$ cat src/rtl/alu_pkg.sv
// Shared definitions for the sequential ALU with iterative multiply/divide.
//   alu_op_t    : 3-bit operation code carried on the op port
//   OP_*        : operation encodings
//   alu_state_t : control FSM states of seq_alu_muldiv
package alu_pkg;

  typedef logic [2:0] alu_op_t;

  localparam alu_op_t OP_AND  = 3'b000;
  localparam alu_op_t OP_OR   = 3'b001;
  localparam alu_op_t OP_ADD  = 3'b010;
  localparam alu_op_t OP_SUB  = 3'b011;
  localparam alu_op_t OP_SLT  = 3'b100;
  localparam alu_op_t OP_MUL  = 3'b101;
  localparam alu_op_t OP_DIVU = 3'b110;
  localparam alu_op_t OP_REMU = 3'b111;

  typedef enum logic [1:0] {IDLE, MUL, DIV, DONE} alu_state_t;

endpackage

$ cat src/rtl/seq_muldiv_core.sv
// Iterative unsigned multiply (shift-add) and, when SEQ_ALU_DIV_EN is
// defined, restoring divide. One result bit per cycle, WIDTH iterations.
// Ports:
//   clk, rst_n : clock, synchronous active-low reset
//   start      : load operands and begin iterating (ignored fields when busy)
//   mode       : operation (OP_MUL, OP_DIVU, OP_REMU)
//   a, b       : multiplicand/dividend, multiplier/divisor
//   done       : final iteration complete, result valid this cycle
//   result     : low product word, quotient or remainder
//   hi_nz      : high product word is nonzero (multiply overflow)
// Macro: SEQ_ALU_DIV_EN enables the divider datapath.
module seq_muldiv_core
  import alu_pkg::*;
#(
  parameter int WIDTH = 32
) (
  input  logic             clk,
  input  logic             rst_n,
  input  logic             start,
  input  alu_op_t          mode,
  input  logic [WIDTH-1:0] a,
  input  logic [WIDTH-1:0] b,
  output logic             done,
  output logic [WIDTH-1:0] result,
  output logic             hi_nz
);

  localparam int CNT_W = $clog2(WIDTH) + 1;

  // acc holds {partial product, multiplier} or {remainder, dividend/quotient}
  logic [2*WIDTH-1:0] acc_q;
  logic [2*WIDTH-1:0] acc_next;
  logic [WIDTH-1:0]   opb_q;
  logic [CNT_W-1:0]   cnt_q;
  logic               busy_q;
  logic [WIDTH:0]     mul_sum;

`ifdef SEQ_ALU_DIV_EN
  logic               div_mode_q;
  logic               rem_sel_q;
  logic [WIDTH:0]     div_shift;
  logic               div_ge;
  logic [WIDTH-1:0]   div_rem;
`else
  logic               unused_mode;
  assign unused_mode = ^mode;
`endif

  assign done  = busy_q && (cnt_q == '0);
  assign hi_nz = |acc_q[2*WIDTH-1:WIDTH];

`ifdef SEQ_ALU_DIV_EN
  assign result = rem_sel_q ? acc_q[2*WIDTH-1:WIDTH] : acc_q[WIDTH-1:0];
`else
  assign result = acc_q[WIDTH-1:0];
`endif

  always_comb begin
    mul_sum  = {1'b0, acc_q[2*WIDTH-1:WIDTH]} + (acc_q[0] ? {1'b0, opb_q} : '0);
    acc_next = {mul_sum, acc_q[WIDTH-1:1]};
`ifdef SEQ_ALU_DIV_EN
    // A zero divisor always "fits": quotient fills with ones and the
    // dividend bits shift unchanged into the remainder.
    div_shift = {acc_q[2*WIDTH-1:WIDTH], acc_q[WIDTH-1]};
    div_ge    = div_shift >= {1'b0, opb_q};
    div_rem   = WIDTH'(div_shift - {1'b0, opb_q});
    if (div_mode_q) begin
      if (div_ge) acc_next = {div_rem, acc_q[WIDTH-2:0], 1'b1};
      else        acc_next = {acc_q[2*WIDTH-2:0], 1'b0};
    end
`endif
  end

  always_ff @(posedge clk) begin
    if (!rst_n) begin
      acc_q      <= '0;
      opb_q      <= '0;
      cnt_q      <= '0;
      busy_q     <= 1'b0;
`ifdef SEQ_ALU_DIV_EN
      div_mode_q <= 1'b0;
      rem_sel_q  <= 1'b0;
`endif
    end else if (start) begin
      acc_q      <= {{WIDTH{1'b0}}, a};
      opb_q      <= b;
      cnt_q      <= CNT_W'(WIDTH);
      busy_q     <= 1'b1;
`ifdef SEQ_ALU_DIV_EN
      div_mode_q <= (mode == OP_DIVU) || (mode == OP_REMU);
      rem_sel_q  <= (mode == OP_REMU);
`endif
    end else if (busy_q) begin
      if (cnt_q != '0) begin
        acc_q <= acc_next;
        cnt_q <= cnt_q - CNT_W'(1);
      end else begin
        busy_q <= 1'b0;
      end
    end
  end

endmodule

$ cat src/rtl/seq_alu_muldiv.sv
// Registered, valid/ready handshaked ALU: AND/OR/ADD/SUB/SLT in one cycle,
// MUL/DIVU/REMU iterated over WIDTH cycles in seq_muldiv_core.
// Ports:
//   clk, rst_n          : clock, synchronous active-low reset
//   in_valid, in_ready  : request handshake (one request in flight)
//   in1, in2, op        : operands and operation
//   out_valid, out_ready: result handshake, outputs held until accepted
//   result, overflow, zero : registered result and flags
// Macro: SEQ_ALU_DIV_EN adds the divider; without it DIVU/REMU complete in
// one cycle with result=0, overflow=1.
//
// state | meaning
// IDLE  | in_ready=1, waiting for a request
// MUL   | shift-add multiply iterating
// DIV   | restoring divide iterating
// DONE  | out_valid=1, holding result until out_ready
module seq_alu_muldiv
  import alu_pkg::*;
#(
  parameter int WIDTH = 32
) (
  input  logic             clk,
  input  logic             rst_n,
  input  logic             in_valid,
  output logic             in_ready,
  input  logic [WIDTH-1:0] in1,
  input  logic [WIDTH-1:0] in2,
  input  alu_op_t          op,
  output logic             out_valid,
  input  logic             out_ready,
  output logic [WIDTH-1:0] result,
  output logic             overflow,
  output logic             zero
);

  alu_state_t       state_q, state_d;
  logic             start;
  logic             core_done;
  logic [WIDTH-1:0] core_result;
  logic             core_hi_nz;
  logic [WIDTH-1:0] sum, diff, alu_res;
  logic             alu_ovf;
`ifdef SEQ_ALU_DIV_EN
  logic             div_zero_q;
`endif

  seq_muldiv_core #(.WIDTH(WIDTH)) u_core (
    .clk    (clk),
    .rst_n  (rst_n),
    .start  (start),
    .mode   (op),
    .a      (in1),
    .b      (in2),
    .done   (core_done),
    .result (core_result),
    .hi_nz  (core_hi_nz)
  );

  // Single-cycle results are evaluated on the accept cycle and registered
  // straight into the output, which gives the one-cycle latency.
  always_comb begin
    sum     = in1 + in2;
    diff    = in1 - in2;
    alu_res = '0;
    alu_ovf = 1'b0;
    case (op)
      OP_AND: alu_res = in1 & in2;
      OP_OR:  alu_res = in1 | in2;
      OP_ADD: begin
        alu_res = sum;
        alu_ovf = (in1[WIDTH-1] == in2[WIDTH-1]) && (sum[WIDTH-1] != in1[WIDTH-1]);
      end
      OP_SUB: begin
        alu_res = diff;
        alu_ovf = (in1[WIDTH-1] != in2[WIDTH-1]) && (diff[WIDTH-1] != in1[WIDTH-1]);
      end
      OP_SLT: alu_res = {{(WIDTH-1){1'b0}}, ($signed(in1) < $signed(in2))};
`ifndef SEQ_ALU_DIV_EN
      OP_DIVU, OP_REMU: alu_ovf = 1'b1;
`endif
      default: ;
    endcase
  end

  always_ff @(posedge clk) begin
    if (!rst_n) state_q <= IDLE;
    else        state_q <= state_d;
  end

  always_comb begin
    state_d   = state_q;
    start     = 1'b0;
    in_ready  = 1'b0;
    out_valid = 1'b0;
    case (state_q)
      IDLE: begin
        in_ready = 1'b1;
        if (in_valid) begin
          if (op == OP_MUL) begin
            state_d = MUL;
            start   = 1'b1;
          end
`ifdef SEQ_ALU_DIV_EN
          else if ((op == OP_DIVU) || (op == OP_REMU)) begin
            state_d = DIV;
            start   = 1'b1;
          end
`endif
          else begin
            state_d = DONE;
          end
        end
      end
      MUL, DIV: if (core_done) state_d = DONE;
      DONE: begin
        out_valid = 1'b1;
        if (out_ready) state_d = IDLE;
      end
      default: state_d = IDLE;
    endcase
  end

  always_ff @(posedge clk) begin
    if (!rst_n) begin
      result     <= '0;
      overflow   <= 1'b0;
      zero       <= 1'b0;
`ifdef SEQ_ALU_DIV_EN
      div_zero_q <= 1'b0;
`endif
    end else if ((state_q == IDLE) && in_valid) begin
      if (!start) begin
        result   <= alu_res;
        overflow <= alu_ovf;
        zero     <= (alu_res == '0);
      end
`ifdef SEQ_ALU_DIV_EN
      div_zero_q <= (in2 == '0);
`endif
    end else if (((state_q == MUL) || (state_q == DIV)) && core_done) begin
      result <= core_result;
      zero   <= (core_result == '0);
`ifdef SEQ_ALU_DIV_EN
      overflow <= (state_q == DIV) ? div_zero_q : core_hi_nz;
`else
      overflow <= core_hi_nz;
`endif
    end
  end

endmodule

$ cat config.mk
export PLATFORM = asap7
export DESIGN_NAME = seq_alu_muldiv
export DESIGN_NICKNAME = d
export VERILOG_FILES = /design/src/rtl/alu_pkg.sv /design/src/rtl/seq_muldiv_core.sv /design/src/rtl/seq_alu_muldiv.sv
export SDC_FILE = /design/constraint.sdc
export NUM_CORES = 1
export LEC_CHECK = 0
export ABC_AREA = 0
export BUFFER_PORTS_ARGS = -buffer_cell BUFx2_ASAP7_75t_R
export CORE_UTILIZATION = 40
export CORNER = TC
export DETAILED_ROUTE_END_ITERATION = 6
export GPL_ROUTABILITY_DRIVEN = 0
export PLACE_DENSITY_LB_ADDON = 0.08
export SYNTH_ARGS = -nofsm -noshare
export SYNTH_HDL_FRONTEND = slang
export SYNTH_SLANG_ARGS = --single-unit
$ cat constraint.sdc
# times in ps, capacitances in fF
create_clock -name clk -period 640 [get_ports clk]
set_clock_uncertainty 10 [all_clocks]
set_input_delay 128 -clock clk [delete_from_list [all_inputs] [get_ports clk]]
set_output_delay 128 -clock clk [all_outputs]
set_load 0.5 [all_outputs]
Word level (Yosys, flattened, before mapping)

Cells that the tools add are included.

$add $sub $neg: 4
$lt $le $gt $ge: 1
Eq/ne operators: 18
Mux-type cells: 31
Bitwise gates (word level): 3
Reduce and logical (&&, ||, !) cells: 23

Operators with widths:

| operator                                          | number |
|---|---|
| 2-to-1 mux 32 bit                                 | 7 |
| case mux 32 bit (5 select lines)                  | 1 |
| logical NOT 32 bit                                | 2 |
| adder 32 x 32 -> 33 bit                           | 1 |
| adder 32 bit                                      | 1 |
| AND 32 bit                                        | 1 |
| less-than comparator 32 bit                       | 1 |
| bitwise OR 32 bit                                 | 1 |
| OR reduction 32 bit                               | 1 |
| subtractor 32 bit                                 | 1 |
| 2-to-1 mux 6 bit                                  | 3 |
| 2-to-1 mux 1 bit                                  | 14 |
| == test 3 bit (second input constant)             | 4 |
| 2-to-1 mux 2 bit                                  | 4 |
| inequality test 2 bit (second input constant)     | 4 |
| == test 3 x 2 -> 1 bit (second input constant)    | 2 |
| logical NOT 6 bit                                 | 1 |
| case mux 2 bit (3 select lines)                   | 1 |
| AND reduction 2 bit                               | 3 |
| nonzero test 2 bit                                | 3 |
| nonzero test 6 bit                                | 1 |
| OR reduction 2 bit                                | 3 |
| subtractor 6 x 1 -> 6 bit (second input constant) | 1 |
| logical AND 1 bit                                 | 5 |
| other kinds (11)                                  | 14 |

Bits in registers: 139
Input bits: 71

Longest topological paths before layout

Gate-level depths: netlist of run 1.

Depth after elaboration: 6
Depth in mapped cells: 21
Gate-level depth less buffers: 15

Cells and area by module

From an unflattened synthesis of run 1, not the netlist that was laid out.

Cell total of the unflattened synthesis: 2044
Area total of the unflattened synthesis: 235.525 sq um

Modules (own cells, without submodules):

| module          | times used | cells an instance | area each (sq um) | sequential area each (sq um) |
|---|---|---|---|---|
| seq_muldiv_core | 1          | 1029              | 122.589           | 30.035 |
| seq_alu_muldiv  | 1          | 1015              | 112.937           | 10.498 |

Worst setup path before layout of run 1

No wires, ideal clock.

Path kind: flip-flop to flip-flop
From: register u_core.acc_q[0]
To: register u_core.acc_q[63]
Setup time: 20.1 ps
Arrival time: 648.2 ps
Setup slack: -38.4 ps
Cell stages (with the launch flop): 22
Period minus slack after synthesis: 678.4 ps
Cell sequence: DFFHQNx1 > BUFx3 > BUFx3 > BUFx2 > BUFx2 > BUFx3 > BUFx3 > BUFx2 > OR2x2 > FAx1 > INVx1 > OR4x1 > OA21x2 > AO32x1 > AO21x1 > OA21x2 > AOI22x1 > AO21x1 > AO21x1 > AND4x1 > OR4x1 > OA211x2

Word-level cells in the longest chain between the ends: 2

Ends and longest elaborated chain:

| item                    | line                  | source |
|---|---|---|
| start, declared         | seq_muldiv_core.sv:31 | `logic [2*WIDTH-1:0] acc_q;` |
| start signal, assigned  | seq_muldiv_core.sv:85 | `acc_q <= {{WIDTH{1'b0}}, a};` |
| start signal, assigned  | seq_muldiv_core.sv:95 | `acc_q <= acc_next;` |
| 2-to-1 mux 32 bit       | seq_muldiv_core.sv:59 | `mul_sum = {1'b0, acc_q[2*WIDTH-1:WIDTH]} + (acc_q[0] ? {1'b0, opb_q} : '0);` |
| adder 32 x 32 -> 33 bit | seq_muldiv_core.sv:59 |  |

Every way passes these cells.
A chain may end at the register's enable or synchronous reset.

Worst setup path after layout of run 1

Same ends and word-level chain as after synthesis.

==> metrics.txt, run 1 <==
Core Footprint 531.7 um^2; CP startpoint kind flop; CTS Root Cell BUFx8; Worst Setup Path Type reg2reg; CP most frequent cell AO21x1; sequential area share after synthesis 18.77%; share of cells above drive strength 1 44.13%; outcome finished, final reports clean; async set or reset register ratio after synthesis 0%; setup tns final 0 ps; critical path endpoint category flop; Distinct cells, synth 52; Post-synth top flop DFFHQNx1; critical-path cell list OR3x1 > FAx1 > INVx1 > OR4x1 > OA21x2 > AO32x1 > AO21x1 > OA21x2 > AOI22x1 > AO21x1 > AO21x1 > AND4x1 > OR4x1 > OA211x2; post-cts resize count 0; synth top area cells DFFHQNx1, OA211x2, XNOR2x2, AO21x1, AND2x2; max cap viols 0; Cells after Synth 1,870; Rows 85; via/cell ratio around 8.6; worst path arrival time slightly above 600 ps; first-pass GRT wire length 8.888 mm; Yosys top cell area share 18.77%; clock sink count 139; Detail Route Antenna Nets 0; io pins roughly 110; RSZ-0062 raised after global routing false; HP Start result[25]$_SDFFE_PN0P_; Hold Path Class reg2reg; I/O Buffers 106; syn avg cell area roughly 0.12 um^2; sw power 0.2881 mW; Post-CTS Setup Inserts 0; CTS buffer count 17; die area 636.7 um^2; multi-input logic area 157.2 um^2; Clk pin slew, worst setup/hold paths 14 ps; cell area after synthesis 215.9 um^2; count leader, synth AO21x1; Endpoint, Worst Hold result[25]$_SDFFE_PN0P_; pin count of the biggest net entering global routing 106; Sequential Power Share 30.2%; Reg area 40.56 um^2; Worst Hold Depth 2; Avg WL per Cell 2.953 um; #FFs+latches synth around 140; drt first-iter violations 523; fillers 2,827; Final Setup Violations 0; GRT Resource Usage Total 11.27%; Clock Power Share just over 40%; Layout Nets 1,951; crit path time final 554.8 ps; CTS tree built; Switching Fraction 31.15%; capturing point of the worst reg2reg path u_core.acc_q[63]$_SDFFE_PP0P_; Max FO, Critical Path 6; H-Tree Depth 4; Hold-fix buffers, CTS 0; Area growth syn-to-layout 5.753%; DR DRC count 0; Final HPWL DP 4.624 mm; Synth Warn # 1; chip width 25.23 um; Crit path required time 696 ps; r2r worst-path depth 14; CTS Buffer Depth 2; Vias 17,690; Int Power 0.6365 mW; worst rel slew slack 26.80%; Initial Utilization 40.61%; R2R Path Start u_core.acc_q[0]$_SDFFE_PN0P_; Buf/Inv on CP 1; Power Total between 0.9 and 1 mW; share of total power in combinational logic 29.1%; Power Density 4050 nW/um^2; vias in the first global route 15,090; Slew Viols, Final 0; critical path's largest stage delay 81 ps; first drt pass iteration count 4; Clock Latency Late Sink 84 ps; gr ovfl total 0; part of the cycle the worst path needs 86.69%; Top delay family on crit path compound AO/OA/AOI/OAI gates; Peak supply drop 1.715 mV; measured slew at the worst slew-check pin 234.2 ps; Peak Freq 1802 MHz; Fin. Hold Viols 0; die height 25.23 um; Worst path slowest cell DFFHQNx3; Syn Nets approximately 1,900; cell taking the most area after synthesis DFFHQNx1; worst reg2reg setup slack 85 ps; top post-synthesis cells by count AO21x1, OA211x2, INVx1; final wirelength 6.083 mm; Lkg Pwr 220.6 nW; ANT cells 0
[sequential cells by signal, summed over array words and instances (netlist names)]
register / cells
u_core.cnt_q: 6
result: 32
state_q: 2
u_core.opb_q: 32
zero: 1
u_core.busy_q: 1
u_core.acc_q: 64
overflow: 1
[power groups by stage]
stage / Clock [mW] / Combinational, mW / Sequential, mW
6_report: 0.376 / 0.270 / 0.279
5_1_grt: 0.389 / 0.281 / 0.279
4_1_cts: 0.380 / 0.268 / 0.279
3_5_place_dp: 0 / 0.267 / 0.286
3_3_place_gp: 0 / 0.267 / 0.287
2_1_floorplan: 0 / 0.226 / 0.284
[placed cells by master, fill, tap and decap left out, drive strengths merged]
master,Yosys,layout
AO21,180,180
INV,153,160
OA211,157,157
BUF,144,154
DFFHQN,139,139
AND2,132,132
NAND2,130,130
XNOR2,123,123
NOR2,103,103
OA21,88,88
OR2,67,67
AND3,62,62
OR3,53,53
XOR2,40,40
AND4,39,39
AO22,37,37
MAJ,32,32
AOI21,27,27
AO221,25,25
OR4,24,24
AO32,16,16
AOI211,14,14
AND5,12,12
OA22,10,10
OAI21,10,10
AO222,10,10
AOI221,10,10
OR5,9,9
AOI22,4,4
NOR3,4,4
NAND3,3,3
FA,3,3
CKINVDC,0,3
OA31,2,2
OAI22,2,2
OA33,2,2
AO31,2,2
OA222,1,1
AO211,1,1
[layout make-up]
class                   count  share of cell area, %
repair buffers            132                  4.534
well taps                 170                  2.171
clock inverters            10                 0.7471
inverters                 153                  2.944
clock buffers              22                  2.982
flip-flops and latches    139                  17.76
multi-input cells        1434                  68.86
[metal layers]
layer / global-route usage, % / vias to the layer above / routed length (um)
M1: - / 6625 / -
M2: 29.19 / 10060 / 2721
M3: 20.23 / 917 / 2695
M4: 3.439 / 87 / 543
M5: 2.300 / 0 / 121
M6: 0 / 0 / 0
M7: 0 / - / 0
[worst max-delay path by stage]
stage / from / end / slack, ps / cells past startpoint
floorplan: u_core.acc_q[0]$_SDFFE_PN0P_ / u_core.acc_q[63]$_SDFFE_PP0P_ / 1 / 21
global placement: in1[0] / zero$_SDFFE_PN0P_ / 22 / 15
detailed placement: in1[0] / zero$_SDFFE_PN0P_ / 16 / 15
global route: u_core.acc_q[0]$_SDFFE_PN0P_ / u_core.acc_q[63]$_SDFFE_PP0P_ / 67 / 14
CTS: u_core.acc_q[0]$_SDFFE_PN0P_ / u_core.acc_q[63]$_SDFFE_PP0P_ / 84 / 14
finish: u_core.acc_q[0]$_SDFFE_PN0P_ / u_core.acc_q[63]$_SDFFE_PP0P_ / 85 / 14
[metrics by stage]
step                      instances  area [um^2]  utilization [%]  hold WS [ps]  setup WS, ps
final                          2060        228.3            42.95         61.20         85.21
after global routing           2060        228.3            42.95         65.83         66.71
after CTS                      2060        228.3            42.95         61.49         83.78
after detailed placement       2028        219.8            41.35         61.18         16.40
after global placement         2028        219.8            41.35         60.57         22.31
after floorplan                1870        216.1                -         57.64         1.166
[kinds of logic (layout without fill, tap and decap cells)]
kind of cell	after synthesis	in the layout	synth area share, %
adder cells (fa/ha/maj)	35	35	2.228
AO/OA/AOI/OAI	598	598	31.48
buffers and inverters	297	317	8.421
AND/OR/NAND/NOR	638	638	26.90
flip-flops	139	139	18.77
XOR/XNOR	163	163	12.20
[worst min-delay path, cell delays in order, from the launching register on]
cell      delay (ps)
DFFHQNx1          52
OR2x2             23
AOI21x1            9
Note: power is estimated with default switching activity, not from simulation.
==> inputs of run 2 (changes only) <==
Settings changed: CORE_UTILIZATION 40 to 56.
==> run 2 against run 1 <==
Maximum frequency rose by 3.7%; power decreased by 12%; combinational power barely moved; utilization grew 16 points; flip-flop and latch count did not move; hold slack got worse by 0.72 ps; first-iteration DRC count down 13%; setup slack improved by 20 ps; wire length fell by 8.1%; largest cell class unchanged; largest power group is now sequential cells.
==> metrics.txt, run 2 (synthesis results as in run 1) <==
sw power about 0.26 mW; gr ovfl total 0; Post-CTS Setup Inserts 0; CP startpoint kind flop; non-filler instance count after layout 2,034; Final HPWL DP 4.282 mm; Clock Power Share 33.2%; vias in the first global route 15,330; worst reg2reg setup slack 105 ps; Largest regs u_core.acc_q x64, result x32, u_core.opb_q x32; Hold Path Class reg2reg; Lkg Pwr 216.7 nW; chip width 21.64 um; post-cts resize count 0; Slew Viols, Final 0; Core Footprint 381.1 um^2; share of total power in combinational logic 32.8%; Clk pin slew, worst setup/hold paths between 15 and 20 ps; placed cells 2,003; die height 21.64 um; DR DRC count 0; multi-input logic area 157.2 um^2; Critical Path Start u_core.acc_q[0]$_SDFFE_PN0P_; R2R Path Start u_core.acc_q[0]$_SDFFE_PN0P_; drt first-iter violations 453; Detail Route Antenna Nets 0; CTS Buffer Depth 2; H-Tree Depth 4; fillers 2,177; CP Capture Point u_core.acc_q[63]$_SDFFE_PP0P_; Switching Fraction 32.41%; most frequent cells in the layout AO21x1, OA211x2, INVx1; via/cell ratio about 8.7; CTS tree built; Initial Utilization 56.66%; Power Density 3629 nW/um^2; io pins roughly 110; capturing point of the worst reg2reg path u_core.acc_q[63]$_SDFFE_PP0P_; Sequential Power Share 34.0%; worst rel slew slack 42.26%; pin count of the biggest net entering global routing 102; first drt pass iteration count 4; Hold-fix buffers, CTS 0; number of flip-flops in the largest register 64; Clock Latency Late Sink 93 ps; Layout Nets 1,952; Placed Instance Area 219.1 um^2; crit path time final 534.8 ps; RSZ-0062 raised after global routing false; measured slew at the worst slew-check pin ~180 ps; M3 WL post-DR 2.542 mm; Vias 17,700; Worst Setup Path Type reg2reg; fin util 59.02%; Peak supply drop 1.971 mV; setup tns final 0 ps; die area 468.1 um^2; commonest non-fill, non-tap cell in the layout AO21x1; Reg area 40.56 um^2; Biggest register u_core.acc_q; critical path endpoint category flop; Fin. Hold Viols 0; Avg WL per Cell 2.748 um; final wirelength 5.589 mm; Int Power 0.5514 mW; max cap viols 0; Max Used Layer M5; Final Setup Violations 0; part of the cycle the worst path needs 83.56%; r2r worst-path depth 14; clock sink count approximately 140; ANT cells 0; Max FO, Critical Path 4; Power Total 0.8161 mW; routed length on M4 684 um; first-pass GRT wire length 8.357 mm; GRT Resource Usage Total 14.25%; fin area 224.9 um^2; I/O Buffers 106; CTS buffer count 17; WL M2 2.235 mm; share of cells above drive strength 1 44.13%; Area growth syn-to-layout 4.166%; CTS Root Cell BUFx4; Peak Freq 1870 MHz; Crit path required time about 700 ps; Rows 72; outcome finished, final reports clean; worst path arrival time 599 ps
[run 2: cell count changes in the layout (fill, tap and decap cells not counted)]
cell and change:
BUFx24 -1, BUFx2 +1, BUFx3 +1, BUFx6f +1
BUFx8 -1, BUFx16f -16, CKINVDCx6p67 -1, INVx5 +3
BUFx4 +1, BUFx10 +15, INVx6 -3
[run 2: layout make-up]
cell class | instances | share of cell area [%]
clock buffer | 22 | 2.003
sequential | 139 | 18.03
inverter | 153 | 2.988
multi-input combinational | 1434 | 69.91
tap | 144 | 1.867
clock inverter | 9 | 0.5834
timing repair buffer | 133 | 4.616
[run 2: critical path, stage by stage, from the launching register on]
cell,delay (ps)
DFFHQNx3,75
OR3x1,45
FAx1,37
INVx1,27
AO21x1,26
AO221x1,33
AO32x1,39
AO21x1,34
OA21x2,32
AOI22x1,25
AO21x1,32
AO21x1,29
AND4x1,32
OR4x1,17
OA211x2,26
[run 2: how the worst min path moves through the flow]
stage / slack (ps) / from / to / depth (start not counted)
floorplan: 58 / result[25]$_SDFFE_PN0P_ / result[25]$_SDFFE_PN0P_ / 2
global route: 62 / result[25]$_SDFFE_PN0P_ / result[25]$_SDFFE_PN0P_ / 2
finish: 60 / result[25]$_SDFFE_PN0P_ / result[25]$_SDFFE_PN0P_ / 2
detailed placement: 60 / result[25]$_SDFFE_PN0P_ / result[25]$_SDFFE_PN0P_ / 2
global placement: 59 / result[25]$_SDFFE_PN0P_ / result[25]$_SDFFE_PN0P_ / 2
CTS: 61 / result[25]$_SDFFE_PN0P_ / result[25]$_SDFFE_PN0P_ / 2
[run 2: routing by layer]
layer / GRT usage [%] / vias up
M7: 0 / -
M6: 0 / 0
M5: 2.570 / 0
M4: 2.857 / 104
M3: 26.81 / 1231
M2: 37.22 / 9736
M1: - / 6624
[run 2: metrics by stage]
stage	setup WS (ps)	hold slack [ps]
2_1_floorplan	1.166	57.64
6_report	105.2	60.48
5_1_grt	86.22	62.26
3_5_place_dp	23.69	60.31
3_3_place_gp	29.80	59.32
4_1_cts	104.2	60.57
[run 2: power groups by stage]
| stage | registers, mW | logic [mW] | clock network, mW |
|---|---|---|---|
| after floorplan | 0.284 | 0.226 | 0 |
| after global placement | 0.286 | 0.263 | 0 |
| after detailed placement | 0.286 | 0.264 | 0 |
| after CTS | 0.278 | 0.265 | 0.272 |
| after global routing | 0.278 | 0.277 | 0.280 |
| final | 0.278 | 0.268 | 0.271 |
==> inputs of run 3 (changes only) <==
Settings changed: CORE_UTILIZATION 56 to 60.
Clock period 640 ps to 500 ps, I/O delays scaled along.
==> run 3 against run 2 <==
The run now ends with setup timing unresolved; critical path type unchanged; first-iteration DRC count up 18%; global-route usage up 1.2 points; critical endpoint unchanged; hold slack worse by 24 ps; maximum frequency up 6.7%; cell area up 11%; power up 35%; count of clock-buffer cells in the layout up 2.
==> metrics.txt, run 3 (synthesis results as in run 1) <==
outcome finished, violations left; failing checks setup timing; crit path time final 501.1 ps; Hold WS 36.54 ps; Placed Instance Area 243.8 um^2; worst reg2reg setup slack -1 ps; CTS tree built; I/O Buffers 106; ANT cells 0; Peak Freq between 1500 and 2000 MHz; CTS buffer count 17; Max FO, Critical Path 4; Clock Power Share 30.6%; die height ~21 um; sw power approximately 0.35 mW; Avg WL per Cell 2.498 um; max cap viols 0; Core Footprint 352.1 um^2; Fin. Hold Viols 0; final setup margin -1.072 ps; Rows 69; io pins 107; first drt pass iteration count 4; final wirelength about 5.7 mm; via/cell ratio roughly 8.2; worst rel slew slack between 40% and 50%; share of cells above drive strength 1 51.20%; vias in the first global route ~16,000; first-pass GRT wire length 8.617 mm; GRT Resource Usage Total 15.46%; Layout Nets ~2,200; Crit path required time 563 ps; DR DRC count 0; worst path arrival time about 560 ps; die area 439.7 um^2; CTS Root Cell BUFx4; pin count of the biggest net entering global routing 99; Clock Latency Late Sink 90 ps; Sequential Power Share 32.2%; gr ovfl total 0; Detail Route Antenna Nets 0; most frequent cells in the layout BUFx3, AO21x1, OA211x2; RSZ-0062 raised after global routing true; Switching Fraction 31.34%; chip width 20.97 um; Peak supply drop 2.350 mV; Area growth syn-to-layout 15.44%; number of flip-flops in the largest register 64; Hold Path Class in2reg; Hold-fix buffers, CTS 0; Final Setup Violations 1; share of total power in combinational logic a little under two fifths; critical path endpoint category flop; Slew Viols, Final 0; fin area 249.2 um^2; Biggest register u_core.acc_q; clock sink count 139; Int Power 0.7584 mW; commonest non-fill, non-tap cell in the layout BUFx3; part of the cycle the worst path needs 100.2%; CTS Buffer Depth 2; Vias 18,920; Final HPWL DP approximately 4.6 mm; Worst Setup Path Type reg2reg; Initial Utilization between 60% and 70%; H-Tree Depth 4; Clk pin slew, worst setup/hold paths 16 ps; CP startpoint kind flop; Power Density 4433 nW/um^2; drt first-iter violations 536; measured slew at the worst slew-check pin 162.9 ps; Lkg Pwr 253.6 nW; Power Total 1.105 mW; Largest regs u_core.acc_q x64, result x32, u_core.opb_q x32
-- run 3: cell types whose count changed in the layout (fill, tap and decap cells not counted), sizes merged --
cell / previous run / this run
BUF: 155 / 427
CKINVDC: 2 / 0
-- run 3: layout make-up --
type | count | area [um^2]
Sequential cell | 139 | 40.56
Inverter | 153 | 6.823
Multi-Input combinational cell | 1434 | 157.3
Clock buffer | 24 | 4.636
Timing Repair Buffer | 403 | 35.28
Clock inverter | 7 | 0.6124
Tap cell | 138 | 4.024
Fill cell | 1939 | 102.9
-- run 3: path summary, 6_finish.rpt --
path                                start                             to  cells after the start
max reg2reg  u_core.acc_q[0]$_SDFFE_PN0P_  u_core.acc_q[63]$_SDFFE_PP0P_                     14
min reg2reg       result[25]$_SDFFE_PN0P_        result[25]$_SDFFE_PN0P_                      2
max          u_core.acc_q[0]$_SDFFE_PN0P_  u_core.acc_q[63]$_SDFFE_PP0P_                     14
min                                 rst_n   u_core.acc_q[1]$_SDFFE_PN0P_                      2
-- run 3: worst max-delay path, cell delays in order, from the launching register on --
cell and delay (ps):
DFFHQNx3 74, OR3x1 42, FAx1 33, INVx1 24, AO21x1 25, AO221x1 33, AO32x1 36, AO21x1 26
OA21x2 30, AOI22x1 20, AO21x1 29, AO21x2 27, AND4x1 31, OR4x1 17, OA211x2 26
-- run 3: what timing repair did --
item,in CTS,in global routing
setup buffers,0,2
pin swaps,4,3
gates resized for setup,0,1
setup endpoints to repair,2,5
-- run 3: power groups by stage --
stage	Combinational, mW	Clock (mW)	Sequential, mW
floorplan	0.290	0	0.363
global placement	0.403	0	0.366
detailed placement	0.406	0	0.366
CTS	0.407	0.338	0.355
global route	0.424	0.349	0.355
finish	0.412	0.338	0.355
-- run 3: metrics by stage --
stage	setup TNS [ps]	std cells	setup WS [ps]	util (%)
floorplan	-574.7	1870	-95.67	-
global placement	-473.5	2265	-65.26	69.24
detailed placement	-516.3	2265	-69.71	69.24
CTS	0	2296	0.6538	70.73
global route	-51.56	2298	-16.26	70.79
finish	-1.072	2298	-1.072	70.79
-- run 3: routing by layer --
metal	vias up	global-route usage, %	routed length [um]
M3	1449	30.37	2711
M5	2	1.806	74
M1	7162	-	-
M7	-	0	0
M4	77	3.995	832
M2	10230	38.82	2119
M6	0	0	2
